`src/rtl/mem_access_unit.sv`:
```
// Purpose: load/store front end for a word-wide data_memory without byte enables; sub-word stores use read-modify-write.
// Latency: loads, word stores and trapped requests respond 1 cycle after accept; sub-word stores respond after 2 cycles.
// Backpressure: o_req_ready drops for the single RMW_WR cycle; a request presented then is ignored and must be held.
// Optional feature: define MAU_MISALIGN_TRAP_EN to trap misaligned half/word requests (resp_err=1, no memory access).
// Without it, the low address bits are forced to natural alignment and o_resp_err stays 0.

module mem_access_unit #(
  parameter int ADDR_WIDTH = 32,
  parameter int DATA_WIDTH = 32
) (
  input  logic                  i_clock,
  input  logic                  i_reset,
  input  logic                  i_req_valid,
  output logic                  o_req_ready,
  input  logic                  i_req_write,
  input  logic [1:0]            i_req_size,
  input  logic                  i_req_signed,
  input  logic [ADDR_WIDTH-1:0] i_req_addr,
  input  logic [DATA_WIDTH-1:0] i_req_wdata,
  output logic                  o_resp_valid,
  output logic [DATA_WIDTH-1:0] o_resp_rdata,
  output logic                  o_resp_err,
  output logic                  o_mem_we,
  output logic [ADDR_WIDTH-1:0] o_mem_addr,
  output logic [DATA_WIDTH-1:0] o_mem_wdata,
  input  logic [DATA_WIDTH-1:0] i_mem_rdata
);

  typedef enum logic {
    ST_IDLE   = 1'b0,
    ST_RMW_WR = 1'b1
  } state_t;

  state_t r_state;
  state_t w_state_nxt;

  // Captured sub-word store context, consumed in RMW_WR.
  logic [DATA_WIDTH-1:0] r_cap_old;
  logic [ADDR_WIDTH-1:0] r_cap_addr;
  logic                  r_cap_half;
  logic [15:0]           r_cap_wdata;

  // Registered response.
  logic                  r_resp_valid;
  logic [DATA_WIDTH-1:0] r_resp_rdata;
  logic                  r_resp_err;

  // Request decode. Size 2'b11 is reserved and behaves as a word.
  logic w_is_byte;
  logic w_is_half;
  logic w_is_word;
  logic w_err;
  logic [1:0] w_off;

  assign w_is_byte = (i_req_size == 2'b00);
  assign w_is_half = (i_req_size == 2'b01);
  assign w_is_word = i_req_size[1];

`ifdef MAU_MISALIGN_TRAP_EN
  logic w_misalign;
  assign w_misalign = (w_is_half & i_req_addr[0]) | (w_is_word & (|i_req_addr[1:0]));
  assign w_err      = w_misalign;
`else
  assign w_err      = 1'b0;
`endif

  // Byte offset of the selected lane; the unused low bits are dropped so
  // misaligned accesses snap to natural alignment.
  always_comb begin
    w_off = 2'b00;
    if (w_is_byte) begin
      w_off = i_req_addr[1:0];
    end else if (w_is_half) begin
      w_off = {i_req_addr[1], 1'b0};
    end
  end

  // Accept qualification per request class.
  logic w_accept;
  logic w_acc_load;
  logic w_acc_wst;
  logic w_acc_sst;
  logic w_acc_err;

  assign w_accept   = i_req_valid & (r_state == ST_IDLE);
  assign w_acc_load = w_accept & ~i_req_write & ~w_err;
  assign w_acc_wst  = w_accept &  i_req_write &  w_is_word & ~w_err;
  assign w_acc_sst  = w_accept &  i_req_write & ~w_is_word & ~w_err;
  assign w_acc_err  = w_accept &  w_err;

  // Load lane select and extension; memory read is combinational so the
  // result is ready in the accept cycle.
  logic [DATA_WIDTH-1:0] w_lane;
  logic [DATA_WIDTH-1:0] w_load_data;

  assign w_lane = i_mem_rdata >> {w_off, 3'b000};

  always_comb begin
    w_load_data = w_lane;
    if (w_is_byte) begin
      w_load_data = {{(DATA_WIDTH-8){i_req_signed & w_lane[7]}}, w_lane[7:0]};
    end else if (w_is_half) begin
      w_load_data = {{(DATA_WIDTH-16){i_req_signed & w_lane[15]}}, w_lane[15:0]};
    end
  end

  // Old word with the target lane replaced by the captured store data.
  logic [DATA_WIDTH-1:0] w_merged;

  always_comb begin
    w_merged = r_cap_old;
    if (r_cap_half) begin
      w_merged[{r_cap_addr[1], 4'b0000} +: 16] = r_cap_wdata;
    end else begin
      w_merged[{r_cap_addr[1:0], 3'b000} +: 8] = r_cap_wdata[7:0];
    end
  end

  // State register.
  always_ff @(posedge i_clock) begin
    if (i_reset) begin
      r_state <= ST_IDLE;
    end else begin
      r_state <= w_state_nxt;
    end
  end

  // Next state and combinational memory-side outputs; reset kills any write.
  always_comb begin
    w_state_nxt = r_state;
    o_req_ready = 1'b0;
    o_mem_we    = 1'b0;
    o_mem_addr  = {2'b00, i_req_addr[ADDR_WIDTH-1:2]};
    o_mem_wdata = i_req_wdata;
    case (r_state)
      ST_IDLE: begin
        o_req_ready = 1'b1;
        if (w_acc_wst) begin
          o_mem_we = 1'b1;
        end
        if (w_acc_sst) begin
          w_state_nxt = ST_RMW_WR;
        end
      end
      ST_RMW_WR: begin
        o_mem_addr  = {2'b00, r_cap_addr[ADDR_WIDTH-1:2]};
        o_mem_wdata = w_merged;
        o_mem_we    = 1'b1;
        w_state_nxt = ST_IDLE;
      end
      default: begin
        w_state_nxt = ST_IDLE;
      end
    endcase
    if (i_reset) begin
      o_mem_we = 1'b0;
    end
  end

  // Capture the old word and store context when a sub-word store is accepted.
  always_ff @(posedge i_clock) begin
    if (i_reset) begin
      r_cap_old   <= '0;
      r_cap_addr  <= '0;
      r_cap_half  <= 1'b0;
      r_cap_wdata <= '0;
    end else if (w_acc_sst) begin
      r_cap_old   <= i_mem_rdata;
      r_cap_addr  <= i_req_addr;
      r_cap_half  <= w_is_half;
      r_cap_wdata <= i_req_wdata[15:0];
    end
  end

  // Response register: one pulse per accepted request; sub-word stores respond after RMW_WR.
  always_ff @(posedge i_clock) begin
    if (i_reset) begin
      r_resp_valid <= 1'b0;
      r_resp_rdata <= '0;
      r_resp_err   <= 1'b0;
    end else begin
      r_resp_valid <= (w_accept & ~w_acc_sst) | (r_state == ST_RMW_WR);
      r_resp_rdata <= w_acc_load ? w_load_data : '0;
      r_resp_err   <= w_acc_err;
    end
  end

  assign o_resp_valid = r_resp_valid;
  assign o_resp_rdata = r_resp_rdata;
  assign o_resp_err   = r_resp_err;

endmodule

```
`config.mk`:
```
export PLATFORM = asap7
export DESIGN_NAME = mem_access_unit
export DESIGN_NICKNAME = d
export VERILOG_FILES = /design/src/rtl/mem_access_unit.sv
export SDC_FILE = /design/constraint.sdc
export NUM_CORES = 1
export LEC_CHECK = 0
export ABC_CLOCK_PERIOD_IN_PS = 420
export BUFFER_PORTS_ARGS = -buffer_cell BUFx2_ASAP7_75t_R
export CAP_MARGIN = 20
export CORE_UTILIZATION = 55
export CORNER = BC
export DETAILED_ROUTE_END_ITERATION = 8
export PLACE_DENSITY = 0.8
export SYNTH_ARGS = -nofsm -noshare
export SYNTH_HDL_FRONTEND = slang
export SYNTH_SLANG_ARGS = --single-unit
```
`constraint.sdc`:
```
# times in ps, capacitances in fF
create_clock -name i_clock -period 420 [get_ports i_clock]
set_input_delay 126 -clock i_clock [delete_from_list [all_inputs] [get_ports i_clock]]
set_output_delay 126 -clock i_clock [all_outputs]
set_load 5 [all_outputs]
```
==> flow_summary.yaml, run 1 <==
route:
  dr.pass1.iters: 4
  wl_m4_um: 369
  wl_m2_um: 824
  finalWirelength_um: 2380
  dr_wl_m3_um: 1090
  drt_iter0_markers: 192
  ant_nets: 0
  routedWlPerCell_um: 2.27
  vias_per_cell: 7.52
  drc: 0
  vias: 7890
placed_design:
  gp_congestion: 0.596
  hpwlAfterDp_um: 1760
  portBuffers: 199
  dp_cells: 1017
final_layout:
  fin_cells: 1049
  area_growth_syn_to_layout_pct: 19.7
  num_antenna_cells: 0
  final_common_cell: "BUFx2"
  fillers: 1023
  mostFrequentLayoutCells: "BUFx2, NAND2x1, OA211x2"
  nNetsFinal: 1043
  layout-drive-gt1-share_pct: 48.4
synthesis:
  yosys_warnings: 1
  yosysSeqAreaShare_pct: 35.1
  ys_seq_elements: 115
  synth.distinct_cells: 28
  ys.flop_type: "DFFHQNx1"
  synthCells: 781
  synth_area_per_cell_um2: 0.122
  async_reset_ff_share_pct: 0
  netlist_area_um2: 95.5
grt:
  grt_max_degree: 84
  grt_use_m2_pct: 27.0
  busiest_layer: "M2"
  grt_pass1_wl_um: 3590
  use_m3_pct: 23.2
  overflow: 0
  grt_usage_pct: 12.3
  grt_util_m4_pct: 6.42
  grt_pass1_vias: 7190
floorplanning:
  dieHeight_um: 15.2
  ioPinCount: 203
  dieArea_um2: 230
  rows: 48
  die_x_um: 15.2
  initial_core_util_pct: 56.2
  core-area_um2: 170
cts:
  cts_sinks: 115
  clkLatencyLatePin_ps: 63
  cts_buffers: 17
  cts_buffer_depth: 2
  cts_root_buf: "BUFx4"
  clk_pin_slew_ps: 12
  htreeDepth: 4
  tritoncts: "done"
power_and_ir_drop:
  power_density_nw_per_um2: 10800
  finalPower_mw: 1.24
  p_leak_nw: 73.1
  vdd_drop_max_mv: 3.81
timing:
  fin_crit_sh_pct: 98.1
  finalHoldViolCount: 0
  drv_slew: 0
  fin_skew_ps: 4.48
  min_period_ps: 412
  worst_pin_slew_ps: 137
  finalSetupViolCount: 0
  grt_setup_unrepaired: "true"
  relSlewSlack_pct: 57.3
  max_freq_ghz: 2.43
worst_setup_path:
  end_kind: "output pin"
  cp.arrival_ps: 286
  worstSetupStartpointType: "flop"
  crit_path_max_fanout: 17
  critPathKind: "reg2out"
  worstPathRequired_ps: 294
run:
  maxCapViolCount: 0
min_path:
  holdCritPathClass: "reg2reg"
status:
  status: "finished clean"
routing by layer:
layer | up-vias | part of all wire [%]
M1 | 3047 | -
M2 | 4081 | 35
M3 | 635 | 46
M4 | 127 | 16
M5 | 0 | 4.1
M6 | 0 | 0
M7 | - | 0
report_power, final:
group          leakage, nW  total [mW]  switching (mW)  internal, mW
combinational         49.1       0.242           0.128         0.115
clock                 5.27       0.539           0.195         0.343
sequential            18.8       0.457          0.0177         0.439
synthesized netlist by cell type, types with 2 or more instances:
master	instances	area, um^2
NAND2x1	141	12.3
OA211x2	121	14.1
DFFHQNx1	115	33.5
AO21x1	84	7.35
INVx1	71	3.11
BUFx2	66	4.81
OA21x2	50	5.10
AND2x2	25	2.19
AND3x1	25	2.19
OAI21x1	17	1.98
AOI21x1	11	1.28
AO221x1	8	1.17
OA22x2	8	1.17
AO32x1	7	0.816
OA31x2	7	1.53
BUFx3	4	0.350
OR3x1	4	0.350
BUFx6f	3	0.437
OR4x1	3	0.306
AND5x1	2	0.233
NOR2x1	2	0.175
registers in the layout, indices dropped and copies added (netlist names):
register,cells
o_resp_rdata,32
o_resp_valid,1
r_cap_addr,32
r_cap_half,1
r_cap_old,32
r_cap_wdata,16
r_state,1
repair_timing:
item | in CTS | in global routing
gates resized for setup | 0 | 0
setup buffers | 0 | 0
endpoints found under the hold margin | 0 | 0
hold buffers | 0 | 0
setup endpoints to repair | 0 | 4
worst paths after layout:
check,from,to,slack [ps],depth (start not counted)
max,r_cap_addr[1],o_mem_wdata[13],8,5
min,r_cap_addr[12],r_cap_addr[12],57,2
max reg2reg,r_state,r_cap_wdata[3],120,6
min reg2reg,r_cap_addr[12],r_cap_addr[12],57,2
cell families (layout without fill, tap and decap cells):
group / after synthesis / count (layout) / synth area share (%)
DFF: 115 / 115 / 35.1
buffers and inverters: 145 / 315 / 9.23
other: 1 / 3 / 0.0458
AOI/OAI and AO/OA: 314 / 314 / 36.4
and+or+nand+nor: 206 / 206 / 19.3
through the flow:
stage	cell area [um^2]	hold slack, ps	worst slack (ps)	TNS, ps	utilization (%)
after floorplan	95.6	55.8	94.4	0	-
after global placement	109	56.7	68.5	0	63.9
after detailed placement	109	56.8	66.7	0	63.9
after CTS	114	57.4	9.85	0	67.2
after global routing	114	58.2	-1.85	-3.60	67.2
final	114	57.3	8.18	0	67.2
worst max-delay path: stages (launching register included):
cell,delay [ps]
DFFHQNx1,73
NAND2x1,70
NAND2x1,10
OA211x2,29
OA22x2,19
BUFx2,19
area by class of cell:
cell class | count | area (um^2) | share of cell area, %
Multi-Input combinational cell | 520 | 53.2 | 46.5
Clock buffer | 24 | 4.97 | 4.35
Timing Repair Buffer | 212 | 15.9 | 13.9
Clock inverter | 8 | 0.700 | 0.612
Tie cell | 3 | 0.131 | 0.115
Tap cell | 96 | 2.80 | 2.45
Inverter | 71 | 3.12 | 2.73
Sequential cell | 115 | 33.5 | 29.3
(Power assumes the default switching activity.)
==> run 2, diff against run 1 <==
--- a/config.mk
+++ b/config.mk
@@ -12,6 +12,7 @@
 export CORNER = BC
 export DETAILED_ROUTE_END_ITERATION = 8
 export PLACE_DENSITY = 0.8
+export RECOVER_POWER = 100
 export SYNTH_ARGS = -nofsm -noshare
 export SYNTH_HDL_FRONTEND = slang
 export SYNTH_SLANG_ARGS = --single-unit
==> flow_summary.yaml, run 2 (synthesis gave the netlist of run 1 again) <==
status:
  status: "finished clean"
power_and_ir_drop:
  finalPower_mw: 1.24
  internal_power_uw: 899
  p_seq_share_pct: 36.9
  p_leak_nw: 72.5
  p_sw_share_pct: 27.4
  combPwrFrac_pct: 19.7
  switchingPower_uw: 340
  pwr-share-clk_pct: 43.4
  power_density_nw_per_um2: 10900
  vdd_drop_max_mv: 3.81
placed_design:
  gp_congestion: 0.596
  dp_cells: 1017
  place_ws_ps: 66.7
  hpwlAfterDp_um: 1760
  placed_area_um2: 109
  portBuffers: 199
cts:
  cts_hold_buf: 0
  cts_buffers: 17
  cts_sinks: 115
  cts_root_buf: "BUFx4"
  clk_pin_slew_ps: 13
  clkLatencyLatePin_ps: 61
  htreeDepth: 4
  cts_buffer_depth: 2
  tritoncts: "done"
grt:
  grt_max_degree: 84
  grt_pass1_vias: 7190
  grt_usage_pct: 12.3
  grt_pass1_wl_um: 3590
  overflow: 0
timing:
  min_period_ps: 411
  whs_ps: 57.4
  grt_setup_unrepaired: "true"
  finalSetupViolCount: 0
  worst_pin_slew_ps: 183
  max_freq_ghz: 2.43
  fin_crit_sh_pct: 97.9
  finalHoldViolCount: 0
  fin_skew_ps: 2.98
  setup_tns_ps: 0
  layout_setup_ws_ps: 8.69
  relSlewSlack_pct: 42.7
  drv_slew: 0
route:
  vias_per_cell: 7.58
  dr.pass1.iters: 4
  vias: 7956
  drt_iter0_markers: 233
  routedWlPerCell_um: 2.27
  drc: 0
  ant_nets: 0
  finalWirelength_um: 2380
final_layout:
  fin_cells: 1049
  layout-drive-gt1-share_pct: 48.2
  num_antenna_cells: 0
  finalInstanceArea_um2: 114
  area_growth_syn_to_layout_pct: 19.3
  nNetsFinal: 1043
  final_common_cell: "BUFx2"
  utilization_pct: 67.0
  mostFrequentLayoutCells: "BUFx2, NAND2x1, OA211x2"
min_path:
  min_path_cells: 2
  holdCritPathClass: "reg2reg"
worst_setup_path:
  reg2regPathDepth: 6
  slowest_delay_ps: 73
  crit_path_max_fanout: 17
  path_cells: "NAND2x1, NAND2x1, OA211x2, OA22x2, BUFx2"
  end_kind: "output pin"
  crit_top_cell: "NAND2x1"
  critPathKind: "reg2out"
  cp.arrival_ps: 285
  worstPathRequired_ps: 294
  worstSetupStartpointType: "flop"
  cp_slowest_cell: "DFFHQNx1"
floorplanning:
  rows: 48
  dieHeight_um: 15.2
  die_x_um: 15.2
  initial_core_util_pct: 56.2
  ioPinCount: 203
  dieArea_um2: 230
  core-area_um2: 170
run:
  maxCapViolCount: 0
-- run 2: power by group through the flow --
stage	Clock, mW	Sequential [mW]	Combinational (mW)
after global placement	0	0.469	0.240
after CTS	0.540	0.457	0.242
after detailed placement	0	0.469	0.241
final	0.538	0.457	0.244
after floorplan	0	0.465	0.185
after global routing	0.556	0.458	0.252
-- run 2: worst max-delay path, delay by kind of cell, from the launching register on --
kind / cells / cell delay (ps)
simple gates: 2 / 80
buf+inv: 1 / 19
compound gates: 2 / 48
flops: 1 / 73
-- run 2: per-layer routing --
layer	vias to the layer above	GRT usage [%]	share of wire [%]	wire length [um]
M1	3047	-	-	-
M2	4153	27.0	35	836
M3	639	23.2	46	1090
M4	117	6.42	15	357
M5	0	3.82	4.1	98
M6	0	0	0	0
M7	-	0	0	0
-- run 2: timing repair --
action,CTS,global route
setup endpoints to repair,0,4
setup buffers,0,0
gates resized for setup,0,0
endpoints found under the hold margin,0,0
-- run 2: cell type report --
cell class / instances / area [um^2]
sequential: 115 / 33.5
timing repair buffer: 212 / 15.7
multi-input combinational: 520 / 53.1
inverter: 71 / 3.12
clock buffer: 24 / 4.97
clock inverter: 8 / 0.700
fill: 1031 / 56.0
tap: 96 / 2.80
tie: 3 / 0.131
-- run 2: final timing paths --
kind | from | endpoint | slack [ps]
worst min register to register | r_cap_addr[11] | r_cap_addr[11] | 57
worst max register to register | r_state | r_cap_old[22] | 57
worst max-delay path | r_cap_addr[1] | o_mem_wdata[13] | 9
worst min-delay path | r_cap_addr[11] | r_cap_addr[11] | 57
==> run 3, diff against run 2 <==
--- a/config.mk
+++ b/config.mk
@@ -13,6 +13,7 @@
 export DETAILED_ROUTE_END_ITERATION = 8
 export PLACE_DENSITY = 0.8
 export RECOVER_POWER = 100
+export SETUP_SLACK_MARGIN = 30.0
 export SYNTH_ARGS = -nofsm -noshare
 export SYNTH_HDL_FRONTEND = slang
 export SYNTH_SLANG_ARGS = --single-unit
==> flow_summary.yaml, run 3 (synthesis gave the netlist of run 1 again) <==
route:
  drt_iter0_markers: 220
  routedWlPerCell_um: 2.27
  vias: 7873
  ant_nets: 0
  dr.pass1.iters: 6
  drc: 0
  vias_per_cell: 7.51
  finalWirelength_um: 2380
final_layout:
  final_common_cell: "BUFx2"
  layout-drive-gt1-share_pct: 48.5
  nNetsFinal: 1043
  regArea_um2: 33.5
  multi_input_area_um2: 53.2
  mostFrequentLayoutCells: "BUFx2, NAND2x1, OA211x2"
  num_antenna_cells: 0
  area_growth_syn_to_layout_pct: 19.3
  fillers: 1031
worst_setup_path:
  r2r_slack_ps: 59
  critPathKind: "reg2out"
  worstSetupStartpointType: "flop"
  cp.arrival_ps: 269
  crit_path_max_fanout: 17
  end_kind: "output pin"
  worstPathRequired_ps: 294
cts:
  htreeDepth: 4
  cts_root_buf: "BUFx4"
  clk_pin_slew_ps: 12
  cts_sinks: 115
  clkLatencyLatePin_ps: 64
  cts_buffer_depth: 2
  cts_buffers: 17
  cts_hold_buf: 0
  tritoncts: "done"
power_and_ir_drop:
  p_leak_nw: 72.4
  finalPower_mw: 1.24
  power_density_nw_per_um2: 10900
  vdd_drop_max_mv: 3.81
status:
  status: "finished clean"
run:
  maxCapViolCount: 0
timing:
  setup_tns_ps: 0
  fin_crit_sh_pct: 93.9
  fin_skew_ps: 5.68
  drv_slew: 0
  finalHoldViolCount: 0
  max_freq_ghz: 2.53
  relSlewSlack_pct: 39.1
  min_period_ps: 395
  worst_pin_slew_ps: 195
  grt_setup_unrepaired: "true"
  finalSetupViolCount: 0
floorplanning:
  die_x_um: 15.2
  ioPinCount: 203
  core-area_um2: 170
  rows: 48
  initial_core_util_pct: 56.2
  dieHeight_um: 15.2
  dieArea_um2: 230
grt:
  use_m3_pct: 23.3
  grt_usage_pct: 12.3
  grt_max_degree: 84
  busiest_layer: "M2"
  grt_pass1_wl_um: 3600
  overflow: 0
  grt_util_m4_pct: 6.42
  grt_use_m2_pct: 27.0
  grt_pass1_vias: 7185
placed_design:
  portBuffers: 199
  gp_congestion: 0.596
  hpwlAfterDp_um: 1760
min_path:
  holdCritPathClass: "reg2reg"
## run 3: cell count changes in the layout (fill, tap and decap cells not counted)
cell | before | now
AO21x1 | 84 | 82
BUFx2 | 205 | 208
AO21x2 | 0 | 2
NAND2x2 | 0 | 1
BUFx6f | 2 | 1
INVx2 | 1 | 0
NAND2x1 | 141 | 140
INVx3 | 5 | 6
BUFx3 | 5 | 3
## run 3: power breakdown
group          internal (mW)  switching, mW
sequential             0.440         0.0178
clock                  0.344          0.194
combinational          0.116          0.127
## run 3: final cells by class
class | instances | share of cell area [%]
tap | 96 | 2.46
multi-input combinational | 520 | 46.6
clock inverter | 8 | 0.614
inverter | 71 | 2.75
timing repair buffer | 212 | 13.7
sequential | 115 | 29.4
tie | 3 | 0.115
clock buffer | 24 | 4.36
## run 3: repair_timing
action | 4_1_cts | 5_1_grt
pin swaps | 0 | 1
gates resized for setup | 5 | 1
setup buffers | 0 | 0
endpoints found under the setup margin | 25 | 22
## run 3: layer usage
metal,vias up,routed length [um]
M2,4081,836
M6,0,0
M4,129,352
M1,3047,-
M5,0,101
M7,-,0
M3,616,1090
## run 3: worst max-delay path, cell delays in order, from the launching register on
cell and delay (ps):
DFFHQNx1 75, BUFx3 36, AND2x2 18, AO21x1 15
AO21x1 17, AOI21x1 10, AO21x1 13, BUFx2 19
## run 3: worst paths after layout
| path | from | to | cells past startpoint |
|---|---|---|---|
| worst max-delay path | r_cap_addr[1] | o_mem_wdata[27] | 7 |
| worst min-delay path | r_cap_addr[12] | r_cap_addr[12] | 2 |
| worst max register to register | r_state | r_cap_old[22] | 6 |
| worst min register to register | r_cap_addr[12] | r_cap_addr[12] | 2 |
## run 3: per-stage QoR
stage                     util, %  instances  hold slack, ps  worst slack (ps)  cell area [um^2]
final                        67.0       1049            57.4              25.4               114
after global routing         67.0       1049            58.2              16.2               114
after CTS                    67.3       1049            57.4              35.6               114
after detailed placement     63.9       1017            56.8              66.7               109
after global placement       63.9       1017            56.7              68.5               109
after floorplan                 -        783            55.8              94.4              95.6
